==> src/rtl/load_store_unit_if.sv <==
// Execute-stage request/response and word-addressed data memory bus of the load/store unit.
// The slave modport is the unit; the master modport is the core/memory side that drives it.
interface load_store_unit_if #(
  parameter int DM_ADDRESS = 9,
  parameter int DATA_W     = 32
);
  logic                  req_valid;
  logic                  req_ready;
  logic                  req_read;
  logic                  req_write;
  logic [2:0]            req_funct3;
  logic [DATA_W-1:0]     req_addr;
  logic [DATA_W-1:0]     req_wdata;
  logic                  resp_valid;
  logic [DATA_W-1:0]     resp_rdata;
  logic                  resp_err;
  logic                  dm_memread;
  logic                  dm_memwrite;
  logic [DM_ADDRESS-1:0] dm_a;
  logic [DATA_W-1:0]     dm_wd;
  logic [DATA_W-1:0]     dm_rd;

  modport slave (
    input  req_valid, req_read, req_write, req_funct3, req_addr, req_wdata, dm_rd,
    output req_ready, resp_valid, resp_rdata, resp_err,
    output dm_memread, dm_memwrite, dm_a, dm_wd
  );

  modport master (
    output req_valid, req_read, req_write, req_funct3, req_addr, req_wdata, dm_rd,
    input  req_ready, resp_valid, resp_rdata, resp_err,
    input  dm_memread, dm_memwrite, dm_a, dm_wd
  );
endinterface

==> src/rtl/load_store_unit.sv <==
// Turns RISC-V B/H/W loads and stores into whole-word data memory accesses;
// sub-word stores are read-modify-write, loads are sign/zero extended. DATA_W must be 32.
module load_store_unit #(
  parameter int DM_ADDRESS = 9,
  parameter int DATA_W     = 32
) (
  input  logic                clk,
  input  logic                rst_n,
  load_store_unit_if.slave    bus
);

  typedef enum logic [2:0] {
    S_IDLE, S_LOAD, S_STORE, S_RMW_RD, S_RMW_WR, S_RESP
  } state_e;

  state_e                state_q, state_d;
  logic [DM_ADDRESS-1:0] idx_q;
  logic [1:0]            lane_q;
  logic [2:0]            f3_q;
  logic [DATA_W-1:0]     wdata_q;
  logic [DATA_W-1:0]     rdata_q;
  logic                  err_q;

  logic                  accept;
  logic                  ld_ok, st_ok, misal, err_req, nop_req;
  logic [DATA_W-1:0]     merged;
  logic [DATA_W-1:0]     load_ext;
  logic [7:0]            byte_v;
  logic [15:0]           half_v;

  // Upper address bits are intentionally dropped so addresses wrap.
  logic unused_addr_hi;
  assign unused_addr_hi = &{1'b0, bus.req_addr[DATA_W-1:DM_ADDRESS+2]};

  assign accept = bus.req_valid && (state_q == S_IDLE);

  always_comb begin
    ld_ok   = bus.req_funct3 inside {3'b000, 3'b001, 3'b010, 3'b100, 3'b101};
    st_ok   = bus.req_funct3 inside {3'b000, 3'b001, 3'b010};
    misal   = ((bus.req_funct3[1:0] == 2'b01) && bus.req_addr[0]) ||
              ((bus.req_funct3[1:0] == 2'b10) && (bus.req_addr[1:0] != 2'b00));
    nop_req = !bus.req_read && !bus.req_write;
    err_req = (bus.req_read && bus.req_write) ||
              (bus.req_read  && (!ld_ok || misal)) ||
              (bus.req_write && (!st_ok || misal));
  end

  always_comb begin
    state_d = state_q;
    case (state_q)
      S_IDLE: begin
        if (accept) begin
          if (err_req || nop_req)               state_d = S_RESP;
          else if (bus.req_read)                state_d = S_LOAD;
          else if (bus.req_funct3[1:0] == 2'b10) state_d = S_STORE;
          else                                  state_d = S_RMW_RD;
        end
      end
      S_LOAD:   state_d = S_RESP;
      S_STORE:  state_d = S_RESP;
      S_RMW_RD: state_d = S_RMW_WR;
      S_RMW_WR: state_d = S_RESP;
      S_RESP:   state_d = S_IDLE;
      default:  state_d = S_IDLE;
    endcase
  end

  always_ff @(posedge clk or negedge rst_n) begin
    if (!rst_n) state_q <= S_IDLE;
    else        state_q <= state_d;
  end

  // Lane extraction and merge both work off the latched byte offset.
  always_comb begin
    byte_v = bus.dm_rd[{lane_q, 3'b000} +: 8];
    half_v = bus.dm_rd[{lane_q[1], 4'b0000} +: 16];
    case (f3_q[1:0])
      2'b00:   load_ext = {{(DATA_W-8){~f3_q[2] & byte_v[7]}}, byte_v};
      2'b01:   load_ext = {{(DATA_W-16){~f3_q[2] & half_v[15]}}, half_v};
      default: load_ext = bus.dm_rd;
    endcase
    merged = bus.dm_rd;
    if (f3_q[1:0] == 2'b00) merged[{lane_q, 3'b000} +: 8]     = wdata_q[7:0];
    else                    merged[{lane_q[1], 4'b0000} +: 16] = wdata_q[15:0];
  end

  always_ff @(posedge clk or negedge rst_n) begin
    if (!rst_n) begin
      idx_q   <= '0;
      lane_q  <= '0;
      f3_q    <= '0;
      wdata_q <= '0;
      rdata_q <= '0;
      err_q   <= 1'b0;
    end else begin
      case (state_q)
        S_IDLE: if (accept) begin
          idx_q   <= bus.req_addr[DM_ADDRESS+1:2];
          lane_q  <= bus.req_addr[1:0];
          f3_q    <= bus.req_funct3;
          wdata_q <= bus.req_wdata;
          rdata_q <= '0;
          err_q   <= err_req;
        end
        S_LOAD:   rdata_q <= load_ext;
        S_RMW_RD: wdata_q <= merged;
        default: ;
      endcase
    end
  end

  // State resets to IDLE, so every output below is 0 while rst_n is low.
  always_comb begin
    bus.req_ready   = rst_n && (state_q == S_IDLE);
    bus.resp_valid  = (state_q == S_RESP);
    bus.resp_rdata  = (state_q == S_RESP) ? rdata_q : '0;
    bus.resp_err    = (state_q == S_RESP) && err_q;
    bus.dm_memread  = (state_q == S_LOAD)  || (state_q == S_RMW_RD);
    bus.dm_memwrite = (state_q == S_STORE) || (state_q == S_RMW_WR);
    bus.dm_a        = (state_q == S_IDLE) ? '0 : idx_q;
    bus.dm_wd       = bus.dm_memwrite ? wdata_q : '0;
  end

endmodule

==> src/flat_wrapper.sv <==
// flat-port wrapper written by rule: the top's interface ports become plain ports
module load_store_unit_flat 
#(
  parameter int DM_ADDRESS = 9,
  parameter int DATA_W     = 32
)
  (clk, rst_n, bus_req_valid, bus_req_read, bus_req_write, bus_req_funct3, bus_req_addr, bus_req_wdata, bus_dm_rd, bus_req_ready, bus_resp_valid, bus_resp_rdata, bus_resp_err, bus_dm_memread, bus_dm_memwrite, bus_dm_a, bus_dm_wd);
  load_store_unit_if #(.DM_ADDRESS(DM_ADDRESS), .DATA_W(DATA_W)) bus_i ();
  input  logic clk;
  input  logic rst_n;
  input wire logic [$bits(bus_i.req_valid)-1:0] bus_req_valid;
  input wire logic [$bits(bus_i.req_read)-1:0] bus_req_read;
  input wire logic [$bits(bus_i.req_write)-1:0] bus_req_write;
  input wire logic [$bits(bus_i.req_funct3)-1:0] bus_req_funct3;
  input wire logic [$bits(bus_i.req_addr)-1:0] bus_req_addr;
  input wire logic [$bits(bus_i.req_wdata)-1:0] bus_req_wdata;
  input wire logic [$bits(bus_i.dm_rd)-1:0] bus_dm_rd;
  output wire logic [$bits(bus_i.req_ready)-1:0] bus_req_ready;
  output wire logic [$bits(bus_i.resp_valid)-1:0] bus_resp_valid;
  output wire logic [$bits(bus_i.resp_rdata)-1:0] bus_resp_rdata;
  output wire logic [$bits(bus_i.resp_err)-1:0] bus_resp_err;
  output wire logic [$bits(bus_i.dm_memread)-1:0] bus_dm_memread;
  output wire logic [$bits(bus_i.dm_memwrite)-1:0] bus_dm_memwrite;
  output wire logic [$bits(bus_i.dm_a)-1:0] bus_dm_a;
  output wire logic [$bits(bus_i.dm_wd)-1:0] bus_dm_wd;
  assign bus_i.req_valid = bus_req_valid;
  assign bus_i.req_read = bus_req_read;
  assign bus_i.req_write = bus_req_write;
  assign bus_i.req_funct3 = bus_req_funct3;
  assign bus_i.req_addr = bus_req_addr;
  assign bus_i.req_wdata = bus_req_wdata;
  assign bus_i.dm_rd = bus_dm_rd;
  assign bus_req_ready = bus_i.req_ready;
  assign bus_resp_valid = bus_i.resp_valid;
  assign bus_resp_rdata = bus_i.resp_rdata;
  assign bus_resp_err = bus_i.resp_err;
  assign bus_dm_memread = bus_i.dm_memread;
  assign bus_dm_memwrite = bus_i.dm_memwrite;
  assign bus_dm_a = bus_i.dm_a;
  assign bus_dm_wd = bus_i.dm_wd;
  load_store_unit #(.DM_ADDRESS(DM_ADDRESS), .DATA_W(DATA_W)) u_core (.clk(clk), .rst_n(rst_n), .bus(bus_i));
endmodule
==> config.mk <==
export PLATFORM = asap7
export DESIGN_NAME = load_store_unit_flat
export DESIGN_NICKNAME = d
export VERILOG_FILES = /design/src/rtl/load_store_unit_if.sv /design/src/rtl/load_store_unit.sv /design/src/flat_wrapper.sv
export SDC_FILE = /design/constraint.sdc
export NUM_CORES = 1
export LEC_CHECK = 0
export ABC_AREA = 1
export BUFFER_PORTS_ARGS = -buffer_cell BUFx2_ASAP7_75t_R
export CORE_MARGIN = 2.5
export CORE_UTILIZATION = 25
export CORNER = BC
export CTS_CLUSTER_DIAMETER = 10
export CTS_CLUSTER_SIZE = 25
export DETAILED_ROUTE_END_ITERATION = 8
export MAX_ROUTING_LAYER = M5
export SYNTH_ARGS = -nofsm -noshare
export SYNTH_HDL_FRONTEND = slang
export SYNTH_SLANG_ARGS = --single-unit
export TNS_END_PERCENT = 30
==> constraint.sdc <==
# times in ps, capacitances in fF
create_clock -name clk -period 270 [get_ports clk]
set_input_delay 54 -clock clk [delete_from_list [all_inputs] [get_ports clk]]
set_output_delay 54 -clock clk [all_outputs]
set_load 2 [all_outputs]
==> implementation parameters, run 1 <==
Parameter                              Value

Critical path
  Crit-path max cell delay    between 40 and 50 ps
  Worst-path cell with the longest stage delay    DFFASRHQNx1_ASAP7_75t_R
  Sort of element at the start of the critical path    flop
  Maximum fanout along the worst path    17
  CP endpoint kind    output pin
  Cell-by-cell trace of the critical path    BUFx3, INVx2, AND3x2, BUFx10, AND2x2, BUFx2
  Largest delay contributor family on the critical path    buffers and inverters
  Number of buffer and inverter instances along the worst setup path    4
  Data arrival, critical path    approximately 210 ps
  CP Data Required Time    between 200 and 250 ps
  Critical path class    reg2out

Final layout
  Leading cell types in the layout, fill and taps excluded    154 x BUFx2_ASAP7_75t_R, 95 x INVx1_ASAP7_75t_R, 93 x NAND2x1_ASAP7_75t_R
  Share of layout cells above drive strength 1    0.322
  Fin cells    around 1200
  Area growth syn-to-layout    21.9%
  Core Util, Final    0.311
  Final Net Count    1116
  Leading cell type in the layout, fill and taps excluded    BUFx2_ASAP7_75t_R
  Antenna Cells    0

Placement
  Pre-CTS setup slack    between 30 and 40 ps
  Final HPWL from detailed placement    2450 um
  Placed insts    1138
  RePlAce Congestion    between 0.6 and 0.7
  Count of port buffers added during placement    160

Global routing
  Total gr overflow    0
  Largest net degree at the start of global routing    39
  Total track usage    0.0762
  Global-route wire length before repair    approximately 4300 um
  Number of global-route vias before repair    6886

Detailed routing
  Total length of routed M4 wires    about 350 um
  Routed wire length on M3    1290 um
  Total routed wire length on the M2 layer    1120 um
  Drt first-iter violations    between 100 and 150
  Wirelength, routed    2990 um
  Routed length per placed instance    between 2 and 3 um
  Total number of vias    roughly 7600
  Remaining routing DRC violations    0
  Post-route antenna net violation count    0
  First-pass iteration count of the detailed router    4
  Post-detailed-route via-to-cell ratio    around 6.6

Floorplanning
  Core Footprint    around 370 um2
  Effective utilization at floorplan    0.256
  Die area    601 um2
  Floorplan die height    24.5 um
  X dimension of the die    roughly 25 um
  Rows    a little over 70
  Number of top-level design ports    182

Synth
  Largest cells by area after synthesis    DFFASRHQNx1_ASAP7_75t_R 33%, AOI21x1_ASAP7_75t_R 8.9%, NAND2x1_ASAP7_75t_R 8.5%, NOR2x1_ASAP7_75t_R 7.8%, OAI21x1_ASAP7_75t_R 7.3%
  Yosys top cell by area    DFFASRHQNx1_ASAP7_75t_R
  Proportion of netlist area held by the largest area contributor    0.326
  Synthesized flop and latch total    between 80 and 90
  Number of instances in the synthesized netlist    781
  YS warnings    1
  Number of distinct library cells after synthesis    28
  Synthesized area divided by synthesized cell count    0.122 um2
  Portion of the post-synthesis area used by sequential elements    0.326
  Post-synthesis cell area    95.3 um2

Power and ir drop
  Worst supply voltage drop on vdd    between 7 and 8 mV
  Leakage    60.1 nW
  Power density over the cells    30000 mW/mm2

CTS
  Bufs on Longest Clock Path    2
  Clock buffers created by TritonCTS    9
  Register clock-pin slew on the reported worst setup and hold paths    approximately 22 ps
  Clk sinks    around 80
  Clock insertion delay at the later pin of the skew report    roughly 50 ps
  CTS tree    built
  H-tree lvl count    3
  Cell at the root of the clock tree    BUFx4_ASAP7_75t_R

STA
  Total Neg Setup Slack    0 ps
  Worst-margin pin slew    roughly 140 ps
  Post-route clock period utilization    0.968
  Crit path setup slack, layout    between 8 and 9 ps
  Setup repair after global routing missed its margin    true
  Number of setup violations in the final report    0
  Hold violation count in the final report    0
  Setup Skew    roughly 4.0 ps
  Time the final worst path needs with I/O delays and setup    261 ps
  Final number of max-transition violations    0
  Worst max-slew margin expressed relative to the limit    0.570
  Max Freq    between 3 and 4 GHz

Status
  Result of the run    completed

Flow run
  Max-cap check violation count    0

Min path
  Worst Hold Class    in2reg
## cell usage after synthesis, drive strengths merged
cell and n:
OAI22 10, AOI211 8, AOI22 14, XNOR2 1, INV 99, AND2 69
TIEHI 1, NOR3 5, OA211 3, DFFASRHQN 82, OAI21 60, OA21 31
BUF 53, OR2 2, AO22 9, NOR2 91, OR4 1, AO21 55
AND3 20, NAND2 94, AOI21 73
## cell families (layout without fill, tap and decap cells)
family | count (synthesis) | after routing | synth area share
compound gates | 263 | 263 | 0.314
xor+xnor | 1 | 1 | 0.00168
buf+inv | 152 | 307 | 0.0902
flops | 82 | 82 | 0.326
other cells | 1 | 82 | 0.000459
simple gates | 282 | 282 | 0.267
## layer usage
metal / global-route usage / vias up / share of wire
M1: - / 2907 / -
M4: 0.0308 / 121 / 0.12
M6: - / 0 / 0
M7: - / - / 0
M2: 0.126 / 4141 / 0.37
M3: 0.102 / 437 / 0.43
M5: 0.0304 / 0 / 0.080
## metrics by stage
step,hold slack (ps),area [um2],power (mW)
floorplan,37.1,98.8,2.74
finish,12.9,116,3.48
detailed placement,48.5,113,3.15
CTS,0.697,116,3.48
global route,9.11,116,3.64
global placement,48.7,113,3.14
## sequential cells by signal, summed over array words and instances (netlist names)
name            cells
u_core.f3_q         3
u_core.state_q      3
u_core.lane_q       2
u_core.idx_q        9
u_core.wdata_q     32
u_core.rdata_q     32
u_core.err_q        1
## final timing paths
path,from,end,slack (ps),cells past startpoint
max reg2reg,u_core.state_q[2],u_core.wdata_q[2],31,7
max in group asynchronous,rst_n,u_core.wdata_q[22],173,3
max,u_core.state_q[2],bus_resp_rdata[30],9,6
min reg2reg,u_core.rdata_q[31],u_core.rdata_q[31],49,3
min in group asynchronous,rst_n,u_core.wdata_q[29],14,2
min,bus_req_addr[3],u_core.idx_q[1],13,2
## worst register-to-register path: stages, from the launching register on
cell and delay, ps:
DFFASRHQNx1_ASAP7_75t_R 48, BUFx3_ASAP7_75t_R 19, INVx2_ASAP7_75t_R 8, NOR2x2_ASAP7_75t_R 11
NAND2x2_ASAP7_75t_R 23, NOR2x2_ASAP7_75t_R 31, OAI21x1_ASAP7_75t_R 54, OA21x2_ASAP7_75t_R 31
## final cells by class
type | instances | area (um2)
repair buffers | 192 | 15.2
flip-flops and latches | 82 | 31.1
multi-input cells | 546 | 55.7
clock buffers | 12 | 1.40
inverters | 99 | 4.39
clock inverters | 4 | 0.583
fillers | 1868 | 257
well taps | 142 | 4.14
tie cells | 82 | 3.59
## what timing repair did
item,CTS,global route
gates cloned,0,1
endpoints found under the hold margin,0,2
gates resized for setup,6,14
hold buffers,0,1
setup endpoints to repair,49,56
pin swaps,0,0
setup buffers,3,0
## power by group
| part | internal, mW | total [mW] | switching, mW |
|---|---|---|---|
| Clock | 0.137 | 0.311 | 0.174 |
| Combinational | 0.901 | 2.27 | 1.37 |
| Sequential | 0.723 | 0.893 | 0.171 |
Note: power is estimated with default switching activity, not from simulation.
==> run 2: changes to the inputs <==
--- a/config.mk
+++ b/config.mk
@@ -8,12 +8,13 @@
 export ABC_AREA = 1
 export BUFFER_PORTS_ARGS = -buffer_cell BUFx2_ASAP7_75t_R
 export CORE_MARGIN = 2.5
-export CORE_UTILIZATION = 25
+export CORE_UTILIZATION = 55
 export CORNER = BC
 export CTS_CLUSTER_DIAMETER = 10
 export CTS_CLUSTER_SIZE = 25
 export DETAILED_ROUTE_END_ITERATION = 8
 export MAX_ROUTING_LAYER = M5
+export PLACE_DENSITY = 0.82
 export SYNTH_ARGS = -nofsm -noshare
 export SYNTH_HDL_FRONTEND = slang
 export SYNTH_SLANG_ARGS = --single-unit
==> run 2 against run 1 <==
Critical endpoint is now bus_dm_wd[30]. Critical path type unchanged. Sequential share of layout area increased by 0.53 points. Sequential power is essentially flat. Total power decreased by 1.1%. Clock power down 1%. Fmax fell by 0.56%. First-iteration DRC count is 20% higher. Design area is 1.9% lower. Cell count is 4.7% lower. Global-route usage rose by 4.0 points. Non-clock buffer count shrank 6.
==> implementation parameters, run 2 (synthesized netlist as in run 1, its figures left out) <==
Parameter                              Value

Final layout
  Leading registers by flop count    u_core.rdata_q: 32 flops, u_core.wdata_q: 32 flops, u_core.idx_q: 9 flops
  Combined area of the multi-input logic cells    55.7 um2 (+0.16%)
  Leading cell type in the layout, fill and taps excluded    BUFx2_ASAP7_75t_R
  Area used by sequential logic in the layout    31.1 um2 (unchanged)
  Antenna Cells    0 (unchanged)
  Layout filler cell count    918 (-51%)
  Share of layout cells above drive strength 1    0.316 (-0.00569)
  Leading cell types in the layout, fill and taps excluded    161 x BUFx2_ASAP7_75t_R, 95 x INVx1_ASAP7_75t_R, 93 x NAND2x1_ASAP7_75t_R
  Fin cells    1104 (-4.7%)
  Area growth syn-to-layout    19.5%
  Final Net Count    1110 (-0.54%)

STA
  Final number of max-transition violations    0 (unchanged)
  Post-route clock period utilization    0.973 (+0.00547)
  Setup repair after global routing missed its margin    false
  Worst max-slew margin expressed relative to the limit    0.123 (-0.447)
  Hold violation count in the final report    0 (unchanged)
  Time the final worst path needs with I/O delays and setup    263 ps (+1.48 ps)
  Worst-margin pin slew    281 ps (+143 ps)
  Number of setup violations in the final report    0 (unchanged)
  Max Freq    3.81 GHz (-0.56%)
  Total Neg Setup Slack    0 ps (unchanged)
  Setup Skew    3.47 ps (-0.565 ps)

Critical path
  Critical path class    reg2out
  Data arrival, critical path    209 ps (about the same)
  Crit-path max cell delay    50 ps (+3 ps)
  Sort of element at the start of the critical path    flop
  CP Data Required Time    216 ps (about the same)
  Cell-by-cell trace of the critical path    XNOR2x2, OR2x6, BUFx12f, NOR2x1, BUFx2
  Worst-path cell with the longest stage delay    DFFASRHQNx1_ASAP7_75t_R
  Maximum fanout along the worst path    15 (-2)
  CP endpoint kind    output pin

Detailed routing
  Routed length per placed instance    2.24 um (-13%)
  Remaining routing DRC violations    0 (unchanged)
  Post-route antenna net violation count    0 (unchanged)
  First-pass iteration count of the detailed router    4 (unchanged)
  Wirelength, routed    2470 um (-18%)
  Post-detailed-route via-to-cell ratio    6.86 (+4.5%)
  Drt first-iter violations    175 (+20%)
  Total number of vias    7573 (-0.43%)

Global routing
  Total track usage    0.116 (+0.0402)
  Largest net degree at the start of global routing    83 (+110%)
  Number of global-route vias before repair    6837 (-0.71%)
  Global-route wire length before repair    3700 um (-14%)
  Total gr overflow    0 (unchanged)

Placement
  RePlAce Congestion    0.687 (+12%)
  Count of port buffers added during placement    160 (unchanged)
  Placed insts    1085 (-4.7%)
  Final HPWL from detailed placement    1970 um (-20%)

Power and ir drop
  Worst supply voltage drop on vdd    9.14 mV (+21%)
  Switching power of the nets    1.68 mW (-2.1%)
  Fraction of power spent switching nets    0.489 (-0.00482)
  Leakage    59.3 nW (-1.3%)
  Post-layout power    3.44 mW (-1.1%)
  Logic pwr share    0.650 (-0.004)
  Proportion of power drawn by flip-flops and latches    0.261 (+0.004)
  Clock power frac    0.089 (about the same)
  Power density over the cells    30200 mW/mm2 (+0.82%)
  Cell internal pwr    1.76 mW (-0.20%)

Status
  Result of the run    completed

CTS
  CTS tree    built
  Cell at the root of the clock tree    BUFx4_ASAP7_75t_R
  H-tree lvl count    3 (unchanged)
  Clk sinks    82 (unchanged)
  Bufs on Longest Clock Path    2 (unchanged)
  Clock insertion delay at the later pin of the skew report    49 ps (about the same)
  Clock buffers created by TritonCTS    9 (unchanged)
  Register clock-pin slew on the reported worst setup and hold paths    19 ps (-3 ps)

Floorplanning
  Rows    47 (-34%)
  Floorplan die height    18.2 um (-26%)
  Die area    330 um2 (-45%)
  Effective utilization at floorplan    0.574 (+0.319)
  X dimension of the die    18.2 um (-26%)
  Number of top-level design ports    182 (unchanged)
  Core Footprint    166 um2 (-56%)

Min path
  Worst Hold Class    in2async

Flow run
  Max-cap check violation count    0 (unchanged)
[run 2: cell count changes in the layout (fill, tap and decap cells not counted)]
cell / previous run / this run
BUFx6f_ASAP7_75t_R: 6 / 4
CKINVDCx5p33_ASAP7_75t_R: 1 / 0
BUFx12_ASAP7_75t_R: 1 / 0
BUFx8_ASAP7_75t_R: 1 / 4
BUFx2_ASAP7_75t_R: 154 / 161
BUFx3_ASAP7_75t_R: 30 / 19
INVx5_ASAP7_75t_R: 1 / 0
AND3x4_ASAP7_75t_R: 0 / 1
AND3x1_ASAP7_75t_R: 18 / 19
AND3x2_ASAP7_75t_R: 2 / 0
INVx3_ASAP7_75t_R: 1 / 0
[run 2: power groups by stage]
stage                     Clock (mW)  Combinational, mW  Sequential, mW
after floorplan                    0               1.86           0.874
after global placement             0               2.16           0.910
after detailed placement           0               2.18           0.913
after CTS                      0.308               2.21           0.893
after global routing           0.320               2.34           0.906
final                          0.307               2.23           0.896
[run 2: cell type report]
class / count / area share
flip-flops and latches: 82 / 0.273
inverters: 99 / 0.0386
tie cells: 82 / 0.0315
repair buffers: 186 / 0.127
multi-input cells: 546 / 0.490
clock buffers: 14 / 0.0149
well taps: 94 / 0.0241
clock inverters: 1 / 0.000769
[run 2: critical path, delay by kind of cell, from the launching register on]
family | cells | cell delay [ps]
buf+inv | 2 | 35
simple gates | 2 | 34
flops | 1 | 50
xor+xnor | 1 | 29
[run 2: path summary, 6_finish.rpt]
path	startpoint	endpoint	slack (ps)	depth (start not counted)
setup / recovery	u_core.state_q[2]	bus_dm_wd[30]	7	5
hold / removal	rst_n	u_core.state_q[0]	14	2
setup reg to reg	u_core.lane_q[1]	u_core.wdata_q[31]	18	7
hold reg to reg	u_core.rdata_q[20]	u_core.rdata_q[20]	49	3
max in group asynchronous	rst_n	u_core.wdata_q[6]	163	2
min in group clk	bus_req_addr[10]	u_core.idx_q[8]	16	2
[run 2: metal layers]
layer  wire length, um  GRT usage  part of all wire
M3                1120      0.168              0.45
M5                 149     0.0357             0.060
M7                   0          -                 0
M2                 811      0.188              0.33
M4                 389     0.0471              0.16
M6                   0          -                 0
[run 2: timing repair]
action	in CTS	in global routing
hold buffers	0	0
setup buffers	3	0
cloned	0	1
resized for setup	2	8
pin swaps	0	0
endpoints found under the setup margin	59	53
[run 2: per-stage QoR]
stage	cell area [um2]	util	setup slack [ps]	hold WS (ps)
after floorplan	98.8	-	58.0	37.1
after global placement	111	0.671	29.6	48.5
after detailed placement	111	0.671	27.6	48.6
after CTS	113	0.683	0.904	14.5
after global routing	114	0.686	1.23	13.4
final	114	0.686	7.27	13.5
==> run 3: changes to the inputs <==
--- a/config.mk
+++ b/config.mk
@@ -7,7 +7,7 @@
 export LEC_CHECK = 0
 export ABC_AREA = 1
 export BUFFER_PORTS_ARGS = -buffer_cell BUFx2_ASAP7_75t_R
-export CORE_MARGIN = 2.5
+export CORE_MARGIN = 1
 export CORE_UTILIZATION = 55
 export CORNER = BC
 export CTS_CLUSTER_DIAMETER = 10
==> run 3 against run 2 <==
Non-clock buffer count up 3. Clock power up 14%. Die area down 30%. Via count down 0.77%. Critical path depth unchanged. First-iteration DRC count down 0.57%. Clock skew up 0.49 ps. Count of clock-buffer cells in the layout unchanged. Utilization down 1.5 points. Largest cell class unchanged.
==> implementation parameters, run 3 (synthesized netlist as in run 1, its figures left out) <==
Parameter                              Value

STA
  Final number of max-transition violations    0 (unchanged)
  Worst-margin pin slew    182 ps (-99.1 ps)
  Max Freq    3.76 GHz (-1.1%)
  Hold violation count in the final report    0 (unchanged)
  Number of setup violations in the final report    0 (unchanged)
  Setup Skew    3.97 ps (+0.494 ps)
  Post-route clock period utilization    0.984 (+0.0110)
  Worst max-slew margin expressed relative to the limit    0.432 (+0.310)
  Time the final worst path needs with I/O delays and setup    266 ps (+2.96 ps)
  Setup repair after global routing missed its margin    true

Global routing
  Largest net degree at the start of global routing    83 (unchanged)
  Number of global-route vias before repair    6989 (+2.2%)
  Total gr overflow    0 (unchanged)
  Total track usage    0.156 (+0.0398)
  Global-route wire length before repair    3480 um (-5.9%)

Power and ir drop
  Worst supply voltage drop on vdd    9.49 mV (+3.8%)
  Leakage    59.6 nW (+0.46%)
  Power density over the cells    30400 mW/mm2 (+0.56%)
  Logic pwr share    0.639 (-0.011)
  Proportion of power drawn by flip-flops and latches    0.260 (about the same)
  Switching power of the nets    1.69 mW (+0.37%)
  Cell internal pwr    1.78 mW (+1.3%)
  Fraction of power spent switching nets    0.486 (-0.00239)
  Clock power frac    0.101 (+0.012)

Floorplanning
  Effective utilization at floorplan    0.560 (-0.0143)
  Core Footprint    170 um2 (+2.5%)
  Die area    230 um2 (-30%)
  Number of top-level design ports    182 (unchanged)
  X dimension of the die    15.2 um (-17%)
  Rows    48 (+2.1%)
  Floorplan die height    15.2 um (-17%)

Critical path
  Number of buffer and inverter instances along the worst setup path    2 (unchanged)
  CP Data Required Time    216 ps (about the same)
  Instance count on the critical path    5 (unchanged)
  Worst-path cell with the longest stage delay    DFFASRHQNx1_ASAP7_75t_R
  Maximum fanout along the worst path    13 (-2)
  CP endpoint kind    output pin
  Sort of element at the start of the critical path    flop
  Critical path launch point    u_core.state_q[2]
  Critical path class    reg2out
  Crit path capture    bus_dm_wd[23]
  Crit-path max cell delay    50 ps (about the same)
  Endpoint of the most critical register-to-register path    u_core.wdata_q[24]
  Cell-by-cell trace of the critical path    XNOR2x2, OR2x4, BUFx6f, NOR2x1, BUFx2
  Largest delay contributor family on the critical path    flip-flops
  Register-to-register setup slack    24 ps (+6 ps)
  Worst Reg-to-Reg Cells    9 (+2)
  Data arrival, critical path    212 ps (+3 ps)
  R2R Path Start    u_core.state_q[2]

Placement
  RePlAce Congestion    0.674 (-1.9%)
  Count of port buffers added during placement    160 (unchanged)
  Placed cell areas    111 um2 (+0.11%)
  Final HPWL from detailed placement    1740 um (-12%)

CTS
  Clock buffers created by TritonCTS    9 (unchanged)
  H-tree lvl count    3 (unchanged)
  Clock insertion delay at the later pin of the skew report    50 ps (about the same)
  Register clock-pin slew on the reported worst setup and hold paths    21 ps (+2 ps)
  Hold bufs inserted after CTS    0 (unchanged)
  Clk sinks    82 (unchanged)
  Cell at the root of the clock tree    BUFx4_ASAP7_75t_R
  Bufs on Longest Clock Path    2 (unchanged)
  CTS tree    built

Flow run
  Max-cap check violation count    0 (unchanged)

Detailed routing
  Wirelength, routed    2240 um (-9.4%)
  Routed length per placed instance    2.02 um (-9.8%)
  Post-detailed-route via-to-cell ratio    6.77 (-1.3%)
  Post-route antenna net violation count    0 (unchanged)
  First-pass iteration count of the detailed router    4 (unchanged)
  Drt first-iter violations    174 (-0.57%)
  Remaining routing DRC violations    0 (unchanged)
  Total number of vias    7515 (-0.77%)

Final layout
  Area growth syn-to-layout    19.8%
  Layout filler cell count    954 (+3.9%)
  Leading cell type in the layout, fill and taps excluded    BUFx2_ASAP7_75t_R
  Final Net Count    1113 (+0.27%)
  Leading cell types in the layout, fill and taps excluded    160 x BUFx2_ASAP7_75t_R, 95 x INVx1_ASAP7_75t_R, 93 x NAND2x1_ASAP7_75t_R
  Share of layout cells above drive strength 1    0.320 (+0.00369)
  Finished layout cell area    114 um2 (+0.30%)
  Leading registers by flop count    u_core.rdata_q: 32 flops, u_core.wdata_q: 32 flops, u_core.idx_q: 9 flops
  Core Util, Final    0.671 (-0.0151)
  Antenna Cells    0 (unchanged)

Min path
  Worst Hold Class    in2reg
  Beginning of the worst hold path    bus_req_addr[3]

Status
  Result of the run    completed
[run 3: cell count changes in the layout (fill, tap and decap cells not counted), moves of 2 or more]
cell                before  now
AND3x2_ASAP7_75t_R       0    2
BUFx12_ASAP7_75t_R       0    2
BUFx3_ASAP7_75t_R       19   21
BUFx6f_ASAP7_75t_R       4    6
[run 3: worst register-to-register path, delay by kind of cell, from the launching register on]
kind	cells	stage delay (ps)
AND/OR/NAND/NOR	4	85
AO/OA/AOI/OAI	1	8
buffers and inverters	4	89
flip-flops	1	51
[run 3: timing repair]
item | CTS | global route
gates cloned | 0 | 1
gates resized for setup | 6 | 7
setup endpoints to repair | 62 | 56
endpoints found under the hold margin | 0 | 0
setup buffers | 4 | 0
[run 3: worst min-delay path by stage]
stage	to	slack (ps)	cells after the start
6_report	u_core.idx_q[1]	13	2
5_1_grt	u_core.idx_q[3]	11	2
4_1_cts	u_core.idx_q[3]	14	2
3_5_place_dp	u_core.rdata_q[12]	49	3
3_3_place_gp	u_core.rdata_q[14]	48	3
2_1_floorplan	u_core.err_q	37	0
[run 3: area by class of cell]
type	count	area (um2)	share of cell area
clock buffer	14	1.91	0.0167
clock inverter	2	0.175	0.00153
inverter	99	4.39	0.0384
multi-input combinational	546	55.6	0.487
sequential	82	31.1	0.272
tap	96	2.80	0.0245
tie	82	3.59	0.0314
timing repair buffer	189	14.6	0.128
[run 3: layer usage]
layer,wire [um],up-vias,GRT usage,share of wire
M7,0,-,-,0
M6,0,0,-,0
M5,103,0,0.0377,0.046
M4,278,108,0.0438,0.12
M3,1080,533,0.236,0.48
M2,779,3973,0.270,0.35
M1,-,2901,-,-
[run 3: stage by stage]
stage / instances / power, mW / TNS (ps) / setup slack [ps] / hold WS (ps)
finish: 1110 / 3.47 / 0 / 4.31 / 13.4
detailed placement: 1089 / 3.08 / 0 / 34.6 / 48.6
floorplan: 862 / 2.74 / 0 / 58.0 / 37.1
global placement: 1089 / 3.06 / 0 / 37.0 / 48.5
global route: 1110 / 3.59 / -38.9 / -2.84 / 11.3
CTS: 1109 / 3.45 / 0 / 0.345 / 14.1
[run 3: power by group through the flow]
stage                     clock network (mW)  logic (mW)  registers (mW)
final                                  0.349        2.21           0.903
after global routing                   0.364        2.31           0.913
after CTS                              0.351        2.20           0.901
after detailed placement                   0        2.16           0.920
after global placement                     0        2.14           0.916
after floorplan                            0        1.86           0.874
